$ cat config.mk
export PLATFORM = asap7
export DESIGN_NAME = seg_scan_driver
export DESIGN_NICKNAME = d
export VERILOG_FILES = /design/src/rtl/seg_pkg.sv /design/src/rtl/seg_prescaler.sv /design/src/rtl/seg_scan_driver.sv
export SDC_FILE = /design/constraint.sdc
export NUM_CORES = 1
export LEC_CHECK = 0
export ABC_AREA = 1
export BUFFER_PORTS_ARGS = -buffer_cell BUFx3_ASAP7_75t_R
export CORE_ASPECT_RATIO = 0.6
export CORE_MARGIN = 1
export CORE_UTILIZATION = 58
export CORNER = TC
export CTS_BUF_LIST = BUFx2_ASAP7_75t_R
export DETAILED_ROUTE_END_ITERATION = 10
export GPL_TIMING_DRIVEN = 1
export PLACE_DENSITY = 0.79
export SKIP_LAST_GASP = 1
export SLEW_MARGIN = 25
export SYNTH_ARGS = -nofsm -noshare
export SYNTH_HDL_FRONTEND = slang
export SYNTH_HIERARCHICAL = 1
export SYNTH_MINIMUM_KEEP_SIZE = 0
export SYNTH_SLANG_ARGS = --single-unit
$ cat constraint.sdc
# times in ps, capacitances in fF
create_clock -name clk -period 420 [get_ports clk]
set_clock_uncertainty 10 [all_clocks]
set_input_delay 42 -clock clk [delete_from_list [all_inputs] [get_ports clk]]
set_output_delay 42 -clock clk [all_outputs]
set_load 1 [all_outputs]
$ cat src/rtl/seg_pkg.sv
// rtl/seg_pkg.sv - shared types, constants and anode helper for the segment scan driver
package seg_pkg;

    localparam int NUM_DIGITS = 4;

    typedef logic [3:0] bcd_t;

    localparam logic [3:0] AN_OFF = 4'b1111;

    function automatic logic [3:0] an_onehot_low(input logic [1:0] idx);
        return ~(4'b0001 << idx);
    endfunction

endpackage

$ cat src/rtl/seg_prescaler.sv
// rtl/seg_prescaler.sv - free-running divider producing a one-cycle tick every REFRESH_DIV clocks
module seg_prescaler #(
    parameter int REFRESH_DIV = 100000
) (
    input  logic clk,
    input  logic rst,
    input  logic en,
    output logic tick
);

    localparam int DIV_W = (REFRESH_DIV > 1) ? $clog2(REFRESH_DIV) : 1;
    localparam logic [DIV_W-1:0] LAST = DIV_W'(REFRESH_DIV - 1);

    logic [DIV_W-1:0] div_cnt_q;
    logic [DIV_W-1:0] div_cnt_d;

    // Disabled counter sits at zero so a re-enable starts a full slot.
    always_comb begin
        div_cnt_d = div_cnt_q;
        if (!en) begin
            div_cnt_d = '0;
        end else if (div_cnt_q == LAST) begin
            div_cnt_d = '0;
        end else begin
            div_cnt_d = div_cnt_q + 1'b1;
        end
    end

    always_ff @(posedge clk or posedge rst) begin
        if (rst) begin
            div_cnt_q <= '0;
        end else begin
            div_cnt_q <= div_cnt_d;
        end
    end

    assign tick = en && (div_cnt_q == LAST);

endmodule

$ cat src/rtl/seg_scan_driver.sv
// rtl/seg_scan_driver.sv - 4-digit BCD scan multiplexer with shadowed updates and digit blanking
module seg_scan_driver
    import seg_pkg::*;
#(
    parameter int REFRESH_DIV = 100000
) (
    input  logic        clk,
    input  logic        rst,
    input  logic        en,
    input  logic        load,
    input  logic [15:0] bcd_in,
    input  logic        blank_lz,
    output logic [3:0]  bcd_out,
    output logic [3:0]  an,
    output logic [1:0]  digit_sel,
    output logic        upd_pending,
    output logic        err
);

    logic        tick;
    logic        boundary;
    logic [1:0]  idx_q, idx_d;
    logic [15:0] disp_q, disp_d;
    logic [15:0] pend_q, pend_d;
    logic        upd_q, upd_d;
    logic        started_q, started_d;

    logic [NUM_DIGITS-1:0] invalid;
    logic [NUM_DIGITS-1:0] lz;
    logic [NUM_DIGITS-1:0] blank;
    bcd_t                  cur_nib;

    bcd_t        bcd_out_q;
    logic [3:0]  an_q;
    logic [1:0]  digit_sel_q;
    logic        err_q;

    seg_prescaler #(
        .REFRESH_DIV (REFRESH_DIV)
    ) u_prescaler (
        .clk  (clk),
        .rst  (rst),
        .en   (en),
        .tick (tick)
    );

    assign boundary = tick && (idx_q == 2'd3);

    always_comb begin
        idx_d     = en ? (tick ? idx_q + 2'd1 : idx_q) : 2'd0;
        started_d = started_q | tick;
        disp_d    = disp_q;
        pend_d    = pend_q;
        upd_d     = upd_q;
        // Nothing is being scanned yet, or we sit on the frame edge: no tearing risk.
        if (load && (!en || !started_q || boundary)) begin
            disp_d = bcd_in;
            upd_d  = 1'b0;
        end else if (load) begin
            pend_d = bcd_in;
            upd_d  = 1'b1;
        end else if (boundary && upd_q) begin
            disp_d = pend_q;
            upd_d  = 1'b0;
        end
    end

    always_comb begin
        invalid = '0;
        lz      = '0;
        for (int i = 0; i < NUM_DIGITS; i++) begin
            invalid[i] = disp_q[4*i +: 4] > 4'd9;
            lz[i]      = (i != 0) && blank_lz && ((disp_q >> (4*i)) == 16'h0000);
        end
        blank   = invalid | lz | {NUM_DIGITS{~en}};
        cur_nib = disp_q[{idx_q, 2'b00} +: 4];
    end

    always_ff @(posedge clk or posedge rst) begin
        if (rst) begin
            idx_q     <= 2'd0;
            disp_q    <= 16'h0000;
            pend_q    <= 16'h0000;
            upd_q     <= 1'b0;
            started_q <= 1'b0;
        end else begin
            idx_q     <= idx_d;
            disp_q    <= disp_d;
            pend_q    <= pend_d;
            upd_q     <= upd_d;
            started_q <= started_d;
        end
    end

    always_ff @(posedge clk or posedge rst) begin
        if (rst) begin
            bcd_out_q   <= 4'h0;
            an_q        <= AN_OFF;
            digit_sel_q <= 2'd0;
            err_q       <= 1'b0;
        end else begin
            digit_sel_q <= idx_q;
            bcd_out_q   <= blank[idx_q] ? 4'h0 : cur_nib;
            an_q        <= blank[idx_q] ? AN_OFF : an_onehot_low(idx_q);
            err_q       <= |invalid;
        end
    end

    assign bcd_out     = bcd_out_q;
    assign an          = an_q;
    assign digit_sel   = digit_sel_q;
    assign upd_pending = upd_q;
    assign err         = err_q;

endmodule

# --- Word-level counts from Yosys, hierarchy flattened ---
# Cells that the tools add are included.
totals:
  wordCells: 62
  inputBits: 21
  register_bits: 64
  out_inout_bits: 12
classes:
  n_mux: 14
  n_lt_le_gt_ge: 5
  n_shift: 2
  reduce_logical: 19
  n_bitwise: 6
  n_addsub: 2
  eq_ne: 4
op_table:
  columns: ["operator", "count"]
  rows:
  - ["logical NOT 16 bit", 3]
  - ["2-to-1 mux 16 bit", 3]
  - ["2-to-1 mux 17 bit", 2]
  - ["adder 17 x 1 -> 17 bit, second input constant", 1]
  - ["== test 17 bit, second input constant", 1]
  - ["> comparator 4 bit, second input constant", 4]
  - ["indexed part select 16 x 5 -> 4 bit", 1]
  - ["2-to-1 mux 4 bit", 2]
  - ["OR 4 bit", 2]
  - ["logical AND 1 bit", 7]
  - ["2-to-1 mux 1 bit", 4]
  - ["2-to-1 mux 2 bit", 2]
  - ["!= test 2 x 1 -> 1 bit, second input constant", 2]
  - ["NOT 4 bit", 1]
  - ["AND reduction 2 bit", 2]
  - ["OR reduction 4 bit", 1]
  - ["left shift 1 x 2 -> 4 bit, first input constant", 1]
  - ["less-than comparator 2 x 3 -> 1 bit, second input constant", 1]
  - ["nonzero test 3 bit", 1]
  - ["adder 2 x 1 -> 2 bit, second input constant", 1]
  - ["binary-select mux 1 bit (select 2 bit)", 1]
  - ["== test 2 bit, second input constant", 1]
  - ["logical NOT 1 bit", 2]
  - ["logical OR 1 bit", 2]
  - ["3 further kinds", 4]

# --- Depth between registers and ports, before layout ---
# Gate-level depths: netlist of run 1.
logic_depth:
  word_depth: 7
  depth_mapped: 13
  depth_no_buf: 12

# --- Modules after synthesis ---
# The synthesis of run 1 kept the hierarchy.
modules_own_cells:
  columns: ["module", "cells_per_inst", "area_each_um2", "n_inst", "seq_area_each_um2"]
  rows:
  - ["seg_scan_driver", 277, 38.695, 1, 17.817]
  - ["seg_prescaler", 126, 17.000, 1, 6.444]

# --- Worst setup path after synthesis of run 1 ---
# OpenSTA, ideal clock, no wires.
synth_path:
  path_kind: "flip-flop to flip-flop"
  start: "reg u_prescaler.div_cnt_q[0]"
  end: "reg disp_q[4]"
  required_ps: 389.0
  arrival_ps: 355.4
  setup_slack_ps: 33.6
  path_stages_with_launch: 13
  n_path_buf: 1
  period_less_slack_ps: 386.4
  setup_ps: 21.0
  path_cell_list: "DFFASRHQNx1 -> NOR2x2 -> NAND2x2 -> NOR2x2 -> NAND2x2 -> NOR3x1 -> NAND2x2 -> INVx3 -> OAI21x1 -> INVx4 -> BUFx3 -> OR3x1 -> NAND2x2"
synth_via:
  elab_chain_len: 7
  word_cells_on_any_way: 10
  classes_between: "eq/ne: 2; mux: 1; reduce/logical: 7"
synth_rtl:
  columns: ["item", "line", "source"]
  rows:
  - ["start, declared", "seg_prescaler.sv:14", "logic [DIV_W-1:0] div_cnt_q;"]
  - ["start signal, assigned", "seg_prescaler.sv:33", "div_cnt_q <= div_cnt_d;"]
  - ["== test 17 bit (*)", "seg_prescaler.sv:37", "assign tick = en && (div_cnt_q == LAST);"]
  - ["logical AND 1 bit (*)", "seg_prescaler.sv:37", null]
  - ["via tick", "seg_scan_driver.sv:20", "logic tick;"]
  - ["logical AND 1 bit (*)", "seg_scan_driver.sv:47", "assign boundary = tick && (idx_q == 2'd3);"]
  - ["logical OR 1 bit", "seg_scan_driver.sv:56", "if (load && (!en || !started_q || boundary)) begin"]
  - ["logical AND 1 bit", "seg_scan_driver.sv:56", null]
  - ["!= test 2 x 1 -> 1 bit (no source line) / nonzero test 2 bit (equally long branches)", null, null]
  - ["AND reduction 2 bit (no source line)", null, null]
  - ["end signal, assigned", "seg_scan_driver.sv:88", "disp_q <= disp_d;"]
  - ["end, declared", "seg_scan_driver.sv:23", "logic [15:0] disp_q, disp_d;"]
# The timed path passes the listed nets; every way through them passes the cells marked *.
# A chain may end at the register's enable or synchronous reset.

# --- Final worst setup path of run 1 ---
layout_path:
  start: "reg u_prescaler.div_cnt_q[0]"
  end: "reg disp_q[8]"
# Same word-level chain as after synthesis.

==> results by group, run 1 <==
Clocking
  • Depth of the CTS H-tree: 3
  • CTS-repair resized insts: 0
  • Clock slew at reported path FFs: 32 ps
  • Clock root buffer: BUFx2
  • Cts bufs inserted: 9
  • CTS sink cnt: 64
  • Clock buffer depth: 2
  • CTS tree: built
  • Worst skew pair latency: ~64 ps

Logic synthesis
  • Largest cells by area after synthesis: DFFASRHQNx1 44%, NAND2x1 12%, NOR2x1 6.8%, OA21x2 5.5%, INVx1 4.3%
  • Unique masters post-synth: 32
  • Compound-gate portion of the synthesized area: between 15 and 20%
  • Synth top area share: 43.6%
  • Largest family of logic cells by synthesized area: simple AND/OR/NAND/NOR gates
  • Mapped Area: approximately 56 µm²
  • Yosys warnings: 33
  • FF+latch count, synth: 64
  • Post-synthesis adder-cell area fraction: 0%
  • Syn_area_per_cell: between 0.1 and 0.15 µm²
  • Post-synth ARST share: between 90% and 100%
  • Main synth FF type: DFFASRHQNx1
  • Area leader, netlist: DFFASRHQNx1
  • Post-synthesis xor/xnor area fraction: 0.864%
  • Cells after synthesis: slightly above 400
  • Simple-gate portion of the synthesized area: 32.4%
  • Post-synthesis sequential area ratio: about 44%

Critical path
  • CP Capture Type: register
  • Required @ worst endpoint: 456 ps
  • Kind of critical path: reg2reg
  • Worst R2R Start: u_prescaler/div_cnt_q[0]
  • Critical Path AT: approximately 440 ps
  • Worst Setup SP: u_prescaler/div_cnt_q[0]
  • Crit Path Max Fanout: 21
  • Setup crit start kind: register

Final layout
  • Final Net Count: 558
  • Layout area overhead: 17.7%
  • Post-Layout Inst Area: between 60 and 70 µm²
  • Diodes inserted: 0
  • Fill count: between 500 and 600
  • Fin util: 71.5%
  • Share of layout cells above drive strength 1: ~30%

Power
  • Leakage: approximately 44 nW
  • Power per standard cell area: approximately 5100 nW/µm²
  • VDD IR max: around 1.3 mV

Placement
  • PortBufs: 32
  • HPWL Detailed: between 700 and 800 µm
  • GPL Wtd Cong: about 0.60
  • Cell Area, Placed: slightly above 60 µm²

Timing
  • Fin. Hold Viols: 0
  • Final Critical Period: 408 ps
  • RSZ-0062 raised after global routing: no
  • Slew HR: between 50% and 60%
  • Setup TNS: 0 ps
  • Period utilization: a little over nine tenths
  • Fin. max-slew vios: 0
  • Slew @ Worst Pin: 154 ps
  • Fmax: 2450 MHz
  • Setup violators final: 0

Routing
  • Vias/cell: between 6 and 7
  • Via Count: ~3800
  • WL/cell: about 1.6 µm
  • Number of remaining DRC errors: 0
  • DRT Pass-1 Iters: 4
  • M2 WL: approximately 420 µm
  • Wire length on M3: 405 µm
  • WL M4: 122 µm
  • Routed wire length: about 970 µm
  • DRT antenna net count: 0
  • Drt first-iter violations: 94

Die
  • Initial Util: between 60% and 70%
  • Die Area: around 140 µm²
  • Die Y: 9.59 µm
  • Cell row count: 27
  • IO Pins: 33
  • Die X: 14.7 µm
  • Core area: ~90 µm²

GRT
  • Congestion Overflow GR: 0
  • Vias in the first global route: about 3300
  • First-pass GRT wire length: roughly 1.6 mm
  • Gr usage total: about 9%
  • Largest net degree at the start of global routing: 28

Status
  • Outcome: finished, final reports clean

Flow run
  • Max Cap Viol: 0

Min path
  • Hold/Removal Path Class: in2reg
  • HP Start: bcd_in[0]
## routing by layer
metal / vias to the layer above / global-route usage (%) / share of wire, %
M1: 1465 / - / -
M2: 2049 / 23.9 / 44
M3: 216 / 14.1 / 42
M4: 25 / 4.35 / 13
M5: 0 / 2.38 / 1.7
M6: 0 / 0 / 0
M7: - / 0 / 0
## report_power, final
| part | internal (mW) | switching (mW) |
|---|---|---|
| Sequential | 0.151 | 0.0120 |
| Clock | 0.0293 | 0.0629 |
| Combinational | 0.0367 | 0.0431 |
| Total | 0.217 | 0.118 |
## cell type report
| cell class | instances | area (µm²) | area share [%] |
|---|---|---|---|
| multi-input combinational | 264 | 26.9 | 41.0 |
| sequential | 64 | 24.3 | 37.0 |
| timing repair buffer | 76 | 6.23 | 9.50 |
| tie | 64 | 2.80 | 4.27 |
| inverter | 58 | 2.67 | 4.07 |
| tap | 54 | 1.57 | 2.40 |
| clock buffer | 11 | 0.802 | 1.22 |
| clock inverter | 5 | 0.306 | 0.467 |
## through the flow
| stage | std cells | total power [mW] | setup WS [ps] | hold slack, ps |
|---|---|---|---|---|
| after floorplan | 465 | 0.228 | 33.6 | 41.2 |
| after detailed placement | 546 | 0.241 | 1.86 | 49.2 |
| after global routing | 596 | 0.348 | 1.04 | 2.12 |
| after global placement | 546 | 0.240 | 9.45 | 48.4 |
| after CTS | 581 | 0.334 | 1.43 | 0.207 |
| final | 596 | 0.335 | 12.4 | 7.02 |
## worst max-delay path: stages (launching register included)
cell and delay (ps):
DFFASRHQNx1 77, NOR2x2 28, NAND2x2 27, NOR2x2 22
NAND2x2 20, NOR3x1 28, NAND2x2 26, INVx3 11
OAI21x1 22, INVx4 27, BUFx3 39, OA21x2 33
NAND2x2 11
## cell usage in the layout (no fill, tap or decap), types with 16 or more instances in the layout
cell type	n
BUFx3	42
DFFASRHQNx1	64
INVx1	54
TIEHIx1	64
NAND2x1	74
OAI21x1	16
NOR2x1	43
OA21x2	30
BUFx2	44
OR3x1	20
## sequential cells by signal, indices dropped and copies added (netlist names), 2 cells and up
| name | cells |
|---|---|
| bcd_out | 4 |
| disp_q | 16 |
| an | 4 |
| pend_q | 16 |
| idx_q | 2 |
| u_prescaler/div_cnt_q | 17 |
| digit_sel | 2 |
## Yosys cell counts, types with 3 or more instances
library cell,n
OR3x1,20
AO21x1,5
OA21x2,30
NAND3x1,5
NOR2x1,43
BUFx6f,3
OAI21x1,16
BUFx2,5
XOR2x2,3
NAND2x1,74
AOI211x1,3
BUFx3,4
DFFASRHQNx1,64
AND3x1,10
AO22x1,3
AND2x2,12
AOI21x1,12
NAND2x2,13
NOR2x2,6
INVx1,55
## path summary, 6_finish.rpt
kind,endpoint,slack [ps],cells after the start
min in group asynchronous,pend_q[15],20,4
setup reg to reg,disp_q[8],12,12
max in group asynchronous,bcd_out[1],278,5
hold reg to reg,disp_q[0],48,1
setup / recovery,disp_q[8],12,12
hold / removal,disp_q[0],7,5
## repair_timing
action / CTS / global route
hold endpoints to repair: 57 / 16
hold buffers: 19 / 14
setup endpoints to repair: 0 / 15
setup buffers: 0 / 1
## cells by family (layout without fill, tap and decap cells)
family,Yosys count,count (layout)
XOR/XNOR,3,3
AND/OR/NAND/NOR,188,188
other,2,64
AO/OA/AOI/OAI,73,73
buffers and inverters,73,150
flip-flops,64,64
Note: power is estimated with default switching activity, not from simulation.
==> inputs of run 2 (changes only) <==
--- a/config.mk
+++ b/config.mk
@@ -19,6 +19,4 @@
 export SLEW_MARGIN = 25
 export SYNTH_ARGS = -nofsm -noshare
 export SYNTH_HDL_FRONTEND = slang
-export SYNTH_HIERARCHICAL = 1
-export SYNTH_MINIMUM_KEEP_SIZE = 0
 export SYNTH_SLANG_ARGS = --single-unit
==> constraint.sdc (replaced) <==
# times in ps, capacitances in fF
create_clock -name clk -period 510 [get_ports clk]
set_clock_uncertainty 10 [all_clocks]
set_input_delay 51 -clock clk [delete_from_list [all_inputs] [get_ports clk]]
set_output_delay 51 -clock clk [all_outputs]
set_load 1 [all_outputs]
==> run 2 against run 1 <==
Clock-buffer cell count is 2 lower. Sequential share of layout area is 0.69 points higher. Critical path depth is 3 lower. Design area is 1.8% lower. Hold slack better by 2.0 ps. Sequential power is 24% lower. Die area is 1.5% higher. Core utilization is 4.4 points lower. Fmax is 0.35% lower. First-iteration DRC count is 32% lower. Via count is 1.6% lower.
==> results by group, run 2 <==
Routing
  • DRT Pass-1 Iters: 6
  • WL/cell: 1.56 µm
  • Drt first-iter violations: between 60 and 70
  • Routed wire length: slightly above 900 µm
  • Vias/cell: approximately 6.3
  • Number of remaining DRC errors: 0
  • DRT antenna net count: 0
  • Via Count: about 3700

Logic synthesis
  • Largest cells by area after synthesis: DFFASRHQNx1 43%, NOR2x1 13%, NAND3x1 10%, INVx1 6.7%, NAND2x1 6.6%
  • Synth top area share: between 40 and 50%
  • Syn_area_per_cell: 0.131 µm²
  • Most frequent cells after synthesis: 87 x INVx1, 82 x NOR2x1, 64 x DFFASRHQNx1
  • Main synth FF type: DFFASRHQNx1
  • FF+latch count, synth: 64
  • Cells after synthesis: between 400 and 500
  • Count leader, synth: INVx1
  • Unique masters post-synth: 27
  • Yosys warnings: 1
  • Area leader, netlist: DFFASRHQNx1
  • Post-synth ARST share: 100%
  • Post-synthesis sequential area ratio: ~43%
  • Mapped Area: 56.7 µm²

Power
  • Sw Share: 37.5%
  • Power share of the clock group: between 20% and 30%
  • Total Power: roughly 260 µW
  • VDD IR max: 1.00 mV
  • Power per standard cell area: around 4100 nW/µm²
  • Logic gate share of total power: a little under a quarter
  • Flop pwr share: 47.0%
  • Net switching power: around 99 µW
  • Leakage: 40.9 nW
  • Pint: 165 µW

Clocking
  • Clock slew at reported path FFs: ~37 ps
  • Depth of the CTS H-tree: 3
  • Cts bufs inserted: 9
  • CTS tree: built
  • Clock root buffer: BUFx2
  • Worst skew pair latency: 65 ps
  • Clock buffer depth: 2
  • CTS sink cnt: 64

Die
  • Core area: between 90 and 100 µm²
  • Die Area: 143 µm²
  • Cell row count: 28
  • Initial Util: between 50% and 60%
  • IO Pins: 33
  • Die Y: around 9.7 µm
  • Die X: 14.8 µm

Timing
  • Setup TNS: 0 ps
  • Slew @ Worst Pin: between 150 and 200 ps
  • Period utilization: ~80%
  • Setup violators final: 0
  • Fin. max-slew vios: 0
  • RSZ-0062 raised after global routing: no
  • Slew HR: between 40 and 50%
  • Final Critical Period: a little over 400 ps
  • Fin. Hold Viols: 0
  • Fmax: roughly 2400 MHz

Critical path
  • Crit Path Max Fanout: 32
  • Setup crit start kind: register
  • Critical Path AT: around 460 ps
  • Kind of critical path: reg2reg
  • FF-to-FF setup slack: just over 100 ps
  • CP Capture Type: register
  • Required @ worst endpoint: roughly 560 ps

GRT
  • Gr usage total: 8.61%
  • Vias in the first global route: roughly 3400
  • Congestion Overflow GR: 0
  • Largest net degree at the start of global routing: 40
  • First-pass GRT wire length: around 1.5 mm

Final layout
  • Most flops, register: u_prescaler.div_cnt_q
  • Most common cell after layout, fill and taps aside: INVx1
  • Final Net Count: roughly 550
  • Share of layout cells above drive strength 1: about 14%
  • Layout area overhead: 13.5%
  • Commonest non-fill, non-tap cells in the layout: 86 x INVx1, 82 x NOR2x1, 64 x DFFASRHQNx1, 64 x TIEHIx1, 43 x NAND2x1
  • Regs by FF count: u_prescaler.div_cnt_q (17), disp_q (16), pend_q (16)
  • Max reg flops: 17
  • Diodes inserted: 0

Flow run
  • Max Cap Viol: 0

Placement
  • PortBufs: 32
  • HPWL Detailed: 691 µm
  • GPL Wtd Cong: 0.553

Min path
  • Hold/Removal Path Class: in2reg

Status
  • Outcome: finished, final reports clean
run 2: changes by cell type in the layout (fill, tap and decap cells not counted), moves of 8 or more:
cell | previous run | this run
AO21x1 | 5 | 39
NAND2x1 | 74 | 43
OA21x2 | 30 | 7
AND2x2 | 12 | 4
NAND3x1 | 5 | 37
NOR2x1 | 43 | 82
INVx1 | 54 | 86
BUFx2 | 44 | 11
NAND2x2 | 13 | 2
OR3x1 | 20 | 5
OAI21x1 | 16 | 5
run 2: layout make-up:
type	instances	area [µm²]
timing repair buffer	40	3.59
tap	56	1.63
tie	64	2.80
inverter	89	3.94
sequential	64	24.3
fill	543	31.6
clock buffer	9	0.656
clock inverter	7	0.467
multi-input combinational	262	27.0
run 2: worst paths after layout:
check,start,to,depth (start not counted)
setup / recovery,u_prescaler.div_cnt_q[12],disp_q[0],9
hold / removal,bcd_in[3],pend_q[3],4
setup reg to reg,u_prescaler.div_cnt_q[12],disp_q[0],9
hold reg to reg,started_q,started_q,1
max in group asynchronous,rst,disp_q[9],3
min in group asynchronous,rst,u_prescaler.div_cnt_q[1],2
run 2: what timing repair did:
item                                    4_1_cts  5_1_grt
endpoints found under the setup margin        0        0
hold buffers                                  2        0
hold endpoints to repair                      3        0
setup buffers                                 0        0
resized for setup                             0        0
run 2: kinds of logic after synthesis:
kind of cell | count (synthesis) | synth area share [%]
other | 1 | 0.0772
AND/OR/NAND/NOR | 200 | 37.1
buffers and inverters | 105 | 9.49
flip-flops | 64 | 42.8
AO/OA/AOI/OAI | 62 | 10.6
run 2: layer usage:
layer  GRT usage [%]  up-vias  part of all wire (%)  routed length (µm)
M7                 0        -                     0                   0
M6                 0        0                     0                   0
M5              1.87        0                   1.5                  14
M4              3.22       19                    12                 109
M3              15.4      215                    45                 411
M2              21.9     2001                    42                 386
M1                 -     1459                     -                   -
run 2: per-stage QoR:
| stage | instance area (µm²) | setup slack, ps | hold slack [ps] | utilization [%] | std cells |
|---|---|---|---|---|---|
| after CTS | 64.0 | 103 | 7.71 | 66.8 | 589 |
| after detailed placement | 62.8 | 106 | 50.1 | 65.4 | 571 |
| after global placement | 62.8 | 112 | 47.7 | 65.4 | 571 |
| final | 64.3 | 101 | 9.00 | 67.1 | 591 |
| after floorplan | 59.4 | 178 | 46.0 | - | 495 |
| after global routing | 64.3 | 88.6 | 4.71 | 67.1 | 591 |
run 2: critical path, stage by stage (launching register included):
cell and delay, ps:
DFFASRHQNx1 88, NAND2x2 27, NOR3x1 24, NAND3x2 28
NOR3x2 60, OAI21x1 26, BUFx3 72, NOR2x1 31
NOR2x1 18, NAND2x1 10
run 2: power by group through the flow:
stage | clock network, mW | logic (mW) | registers, mW
after floorplan | 0 | 0.0498 | 0.127
after global placement | 0 | 0.0600 | 0.127
after detailed placement | 0 | 0.0606 | 0.128
after CTS | 0.0783 | 0.0612 | 0.124
after global routing | 0.0829 | 0.0661 | 0.124
final | 0.0772 | 0.0624 | 0.124
==> inputs of run 3 (changes only) <==
==> constraint.sdc (replaced) <==
# times in ps, capacitances in fF
create_clock -name clk -period 384 [get_ports clk]
set_clock_uncertainty 10 [all_clocks]
set_input_delay 38.4 -clock clk [delete_from_list [all_inputs] [get_ports clk]]
set_output_delay 38.4 -clock clk [all_outputs]
set_load 1 [all_outputs]
==> run 3 against run 2 <==
Die area did not move. Fmax rose by 16%. Power rose by 32%. Sequential cell count did not move. Core utilization rose by 1.4 points. Sequential power rose by 33%. First-iteration DRC count rose by 23%. Clock-buffer cell count did not move. Worst setup slack got worse by 68 ps. Via count rose by 2.3%. Global-route usage barely moved. Critical path type unchanged. Largest cell class unchanged. Largest power group unchanged.
==> results by group, run 3 (synthesis results as in run 2) <==
Timing
  • Setup violators final: 0
  • WHS: 8.75 ps
  • Period utilization: just over 90%
  • Final Critical Period: 352 ps
  • Fin. Hold Viols: 0
  • Slew HR: a little under half
  • Fmax: around 2800 MHz
  • Slew @ Worst Pin: 174 ps
  • Setup TNS: 0 ps
  • RSZ-0062 raised after global routing: no
  • Fin. max-slew vios: 0

Routing
  • Via Count: approximately 3800
  • WL M4: around 95 µm
  • Routed wire length: 938 µm
  • Wire length on M3: about 430 µm
  • DRT Pass-1 Iters: 4
  • Drt first-iter violations: 79
  • M2 WL: 392 µm
  • WL/cell: about 1.5 µm
  • Number of remaining DRC errors: 0
  • DRT antenna net count: 0
  • Vias/cell: 6.19

Final layout
  • Post-Layout Inst Area: between 60 and 70 µm²
  • Regs by FF count: u_prescaler.div_cnt_q (17), disp_q (16), pend_q (16)
  • Most flops, register: u_prescaler.div_cnt_q
  • Fin util: around 68%
  • Final Net Count: approximately 570
  • Share of layout cells above drive strength 1: between 10% and 20%
  • Layout area overhead: 15.9%
  • Diodes inserted: 0
  • Fill count: about 520
  • Most common cell after layout, fill and taps aside: INVx1
  • Max reg flops: 17
  • Final non-filler cell total: 611
  • Commonest non-fill, non-tap cells in the layout: 86 x INVx1, 82 x NOR2x1, 64 x DFFASRHQNx1, 64 x TIEHIx1, 43 x NAND2x1

Die
  • Core area: 95.9 µm²
  • Initial Util: 59.1%
  • Die Area: 143 µm²
  • IO Pins: 33
  • Die Y: approximately 9.7 µm
  • Die X: ~15 µm
  • Cell row count: 28

Placement
  • HPWL Detailed: 693 µm
  • Cell Area, Placed: about 63 µm²
  • Placed cells: 574
  • GPL Wtd Cong: ~0.55
  • PortBufs: 32

Critical path
  • CP most frequent cell: NOR2x1
  • Kind of critical path: reg2reg
  • Required @ worst endpoint: 432 ps
  • Worst-path cell chain: NOR2x1, AND2x2, NAND2x1, NOR3x1, NAND3x1, AOI21x1, NOR2x1, NOR2x1, NAND2x1
  • Critical Path AT: around 400 ps
  • CP peak stage delay: around 80 ps
  • CP Capture Type: register
  • Crit Path Max Fanout: 16
  • Setup crit start kind: register
  • Worst Setup SP: u_prescaler.div_cnt_q[0]
  • Worst R2R Start: u_prescaler.div_cnt_q[0]
  • Crit path max-delay family: simple AND/OR/NAND/NOR gates
  • Critical path's slowest cell: AOI21x1
  • Critical path buffer and inverter count: 0

Clocking
  • Cts bufs inserted: 9
  • Worst skew pair latency: around 63 ps
  • Depth of the CTS H-tree: 3
  • CTS tree: built
  • CTS sink cnt: 64
  • Clock slew at reported path FFs: roughly 32 ps
  • Clock buffer depth: 2
  • Clock root buffer: BUFx2
  • CTS-repair resized insts: 0

Power
  • Leakage: around 42 nW
  • Power per standard cell area: around 5300 nW/µm²
  • VDD IR max: 1.82 mV

GRT
  • Gr usage total: under 10%
  • First-pass GRT wire length: between 1.5 and 2 mm
  • Congestion Overflow GR: 0
  • Largest net degree at the start of global routing: 39
  • Vias in the first global route: ~3500

Min path
  • Hold/Removal Path Class: in2reg
  • HP Start: en

Status
  • Outcome: finished, final reports clean

Flow run
  • Max Cap Viol: 0
[run 3: cell types whose count changed in the layout (fill, tap and decap cells not counted), sizes merged]
cell,change
BUF,+20
[run 3: layout make-up]
cell class	instances	area [µm²]	area share (%)
multi-input cells	262	27.0	41.1
flip-flops and latches	64	24.3	36.9
repair buffers	60	5.00	7.61
inverters	89	3.94	5.99
tie cells	64	2.80	4.26
well taps	56	1.63	2.49
clock buffers	9	0.656	0.999
clock inverters	7	0.408	0.621
[run 3: worst reg2reg max path, stage by stage (launching register included)]
cell	delay [ps]
DFFASRHQNx1	74
NOR2x1	19
AND2x2	36
NAND2x1	17
NOR3x1	23
NAND3x1	15
AOI21x1	80
NOR2x1	44
NOR2x1	19
NAND2x1	11
[run 3: where the power goes]
part           internal [mW]  switching, mW  leakage (nW)  total (mW)
combinational         0.0327         0.0523          30.9      0.0850
clock                 0.0279         0.0690         0.972      0.0969
sequential             0.158        0.00645          10.4       0.165
[run 3: metrics by stage]
step           power [mW]  worst slack [ps]
2_1_floorplan       0.235              51.7
3_3_place_gp        0.249              42.0
3_5_place_dp        0.250              39.8
4_1_cts             0.347              30.7
5_1_grt             0.359              14.3
6_report            0.347              32.4
[run 3: worst paths after layout]
path / to / slack, ps / depth (start not counted)
setup / recovery: disp_q[0] / 32 / 9
hold / removal: u_prescaler.div_cnt_q[13] / 9 / 4
setup reg to reg: disp_q[0] / 32 / 9
hold reg to reg: started_q / 46 / 1
max in group asynchronous: disp_q[15] / 220 / 5
min in group asynchronous: digit_sel[0] / 21 / 4
[run 3: repair_timing]
| action | CTS | global route |
|---|---|---|
| setup buffers | 0 | 0 |
| setup endpoints to repair | 0 | 0 |
| endpoints found under the hold margin | 38 | 12 |
| hold buffers | 10 | 11 |
[run 3: metal layers]
layer / global-route usage (%) / share of wire [%] / up-vias
M1: - / - / 1499
M6: 0 / 0 / 0
M3: 15.8 / 46 / 175
M2: 21.3 / 42 / 2088
M5: 1.84 / 1.7 / 0
M4: 3.67 / 10 / 18
M7: 0 / 0 / -
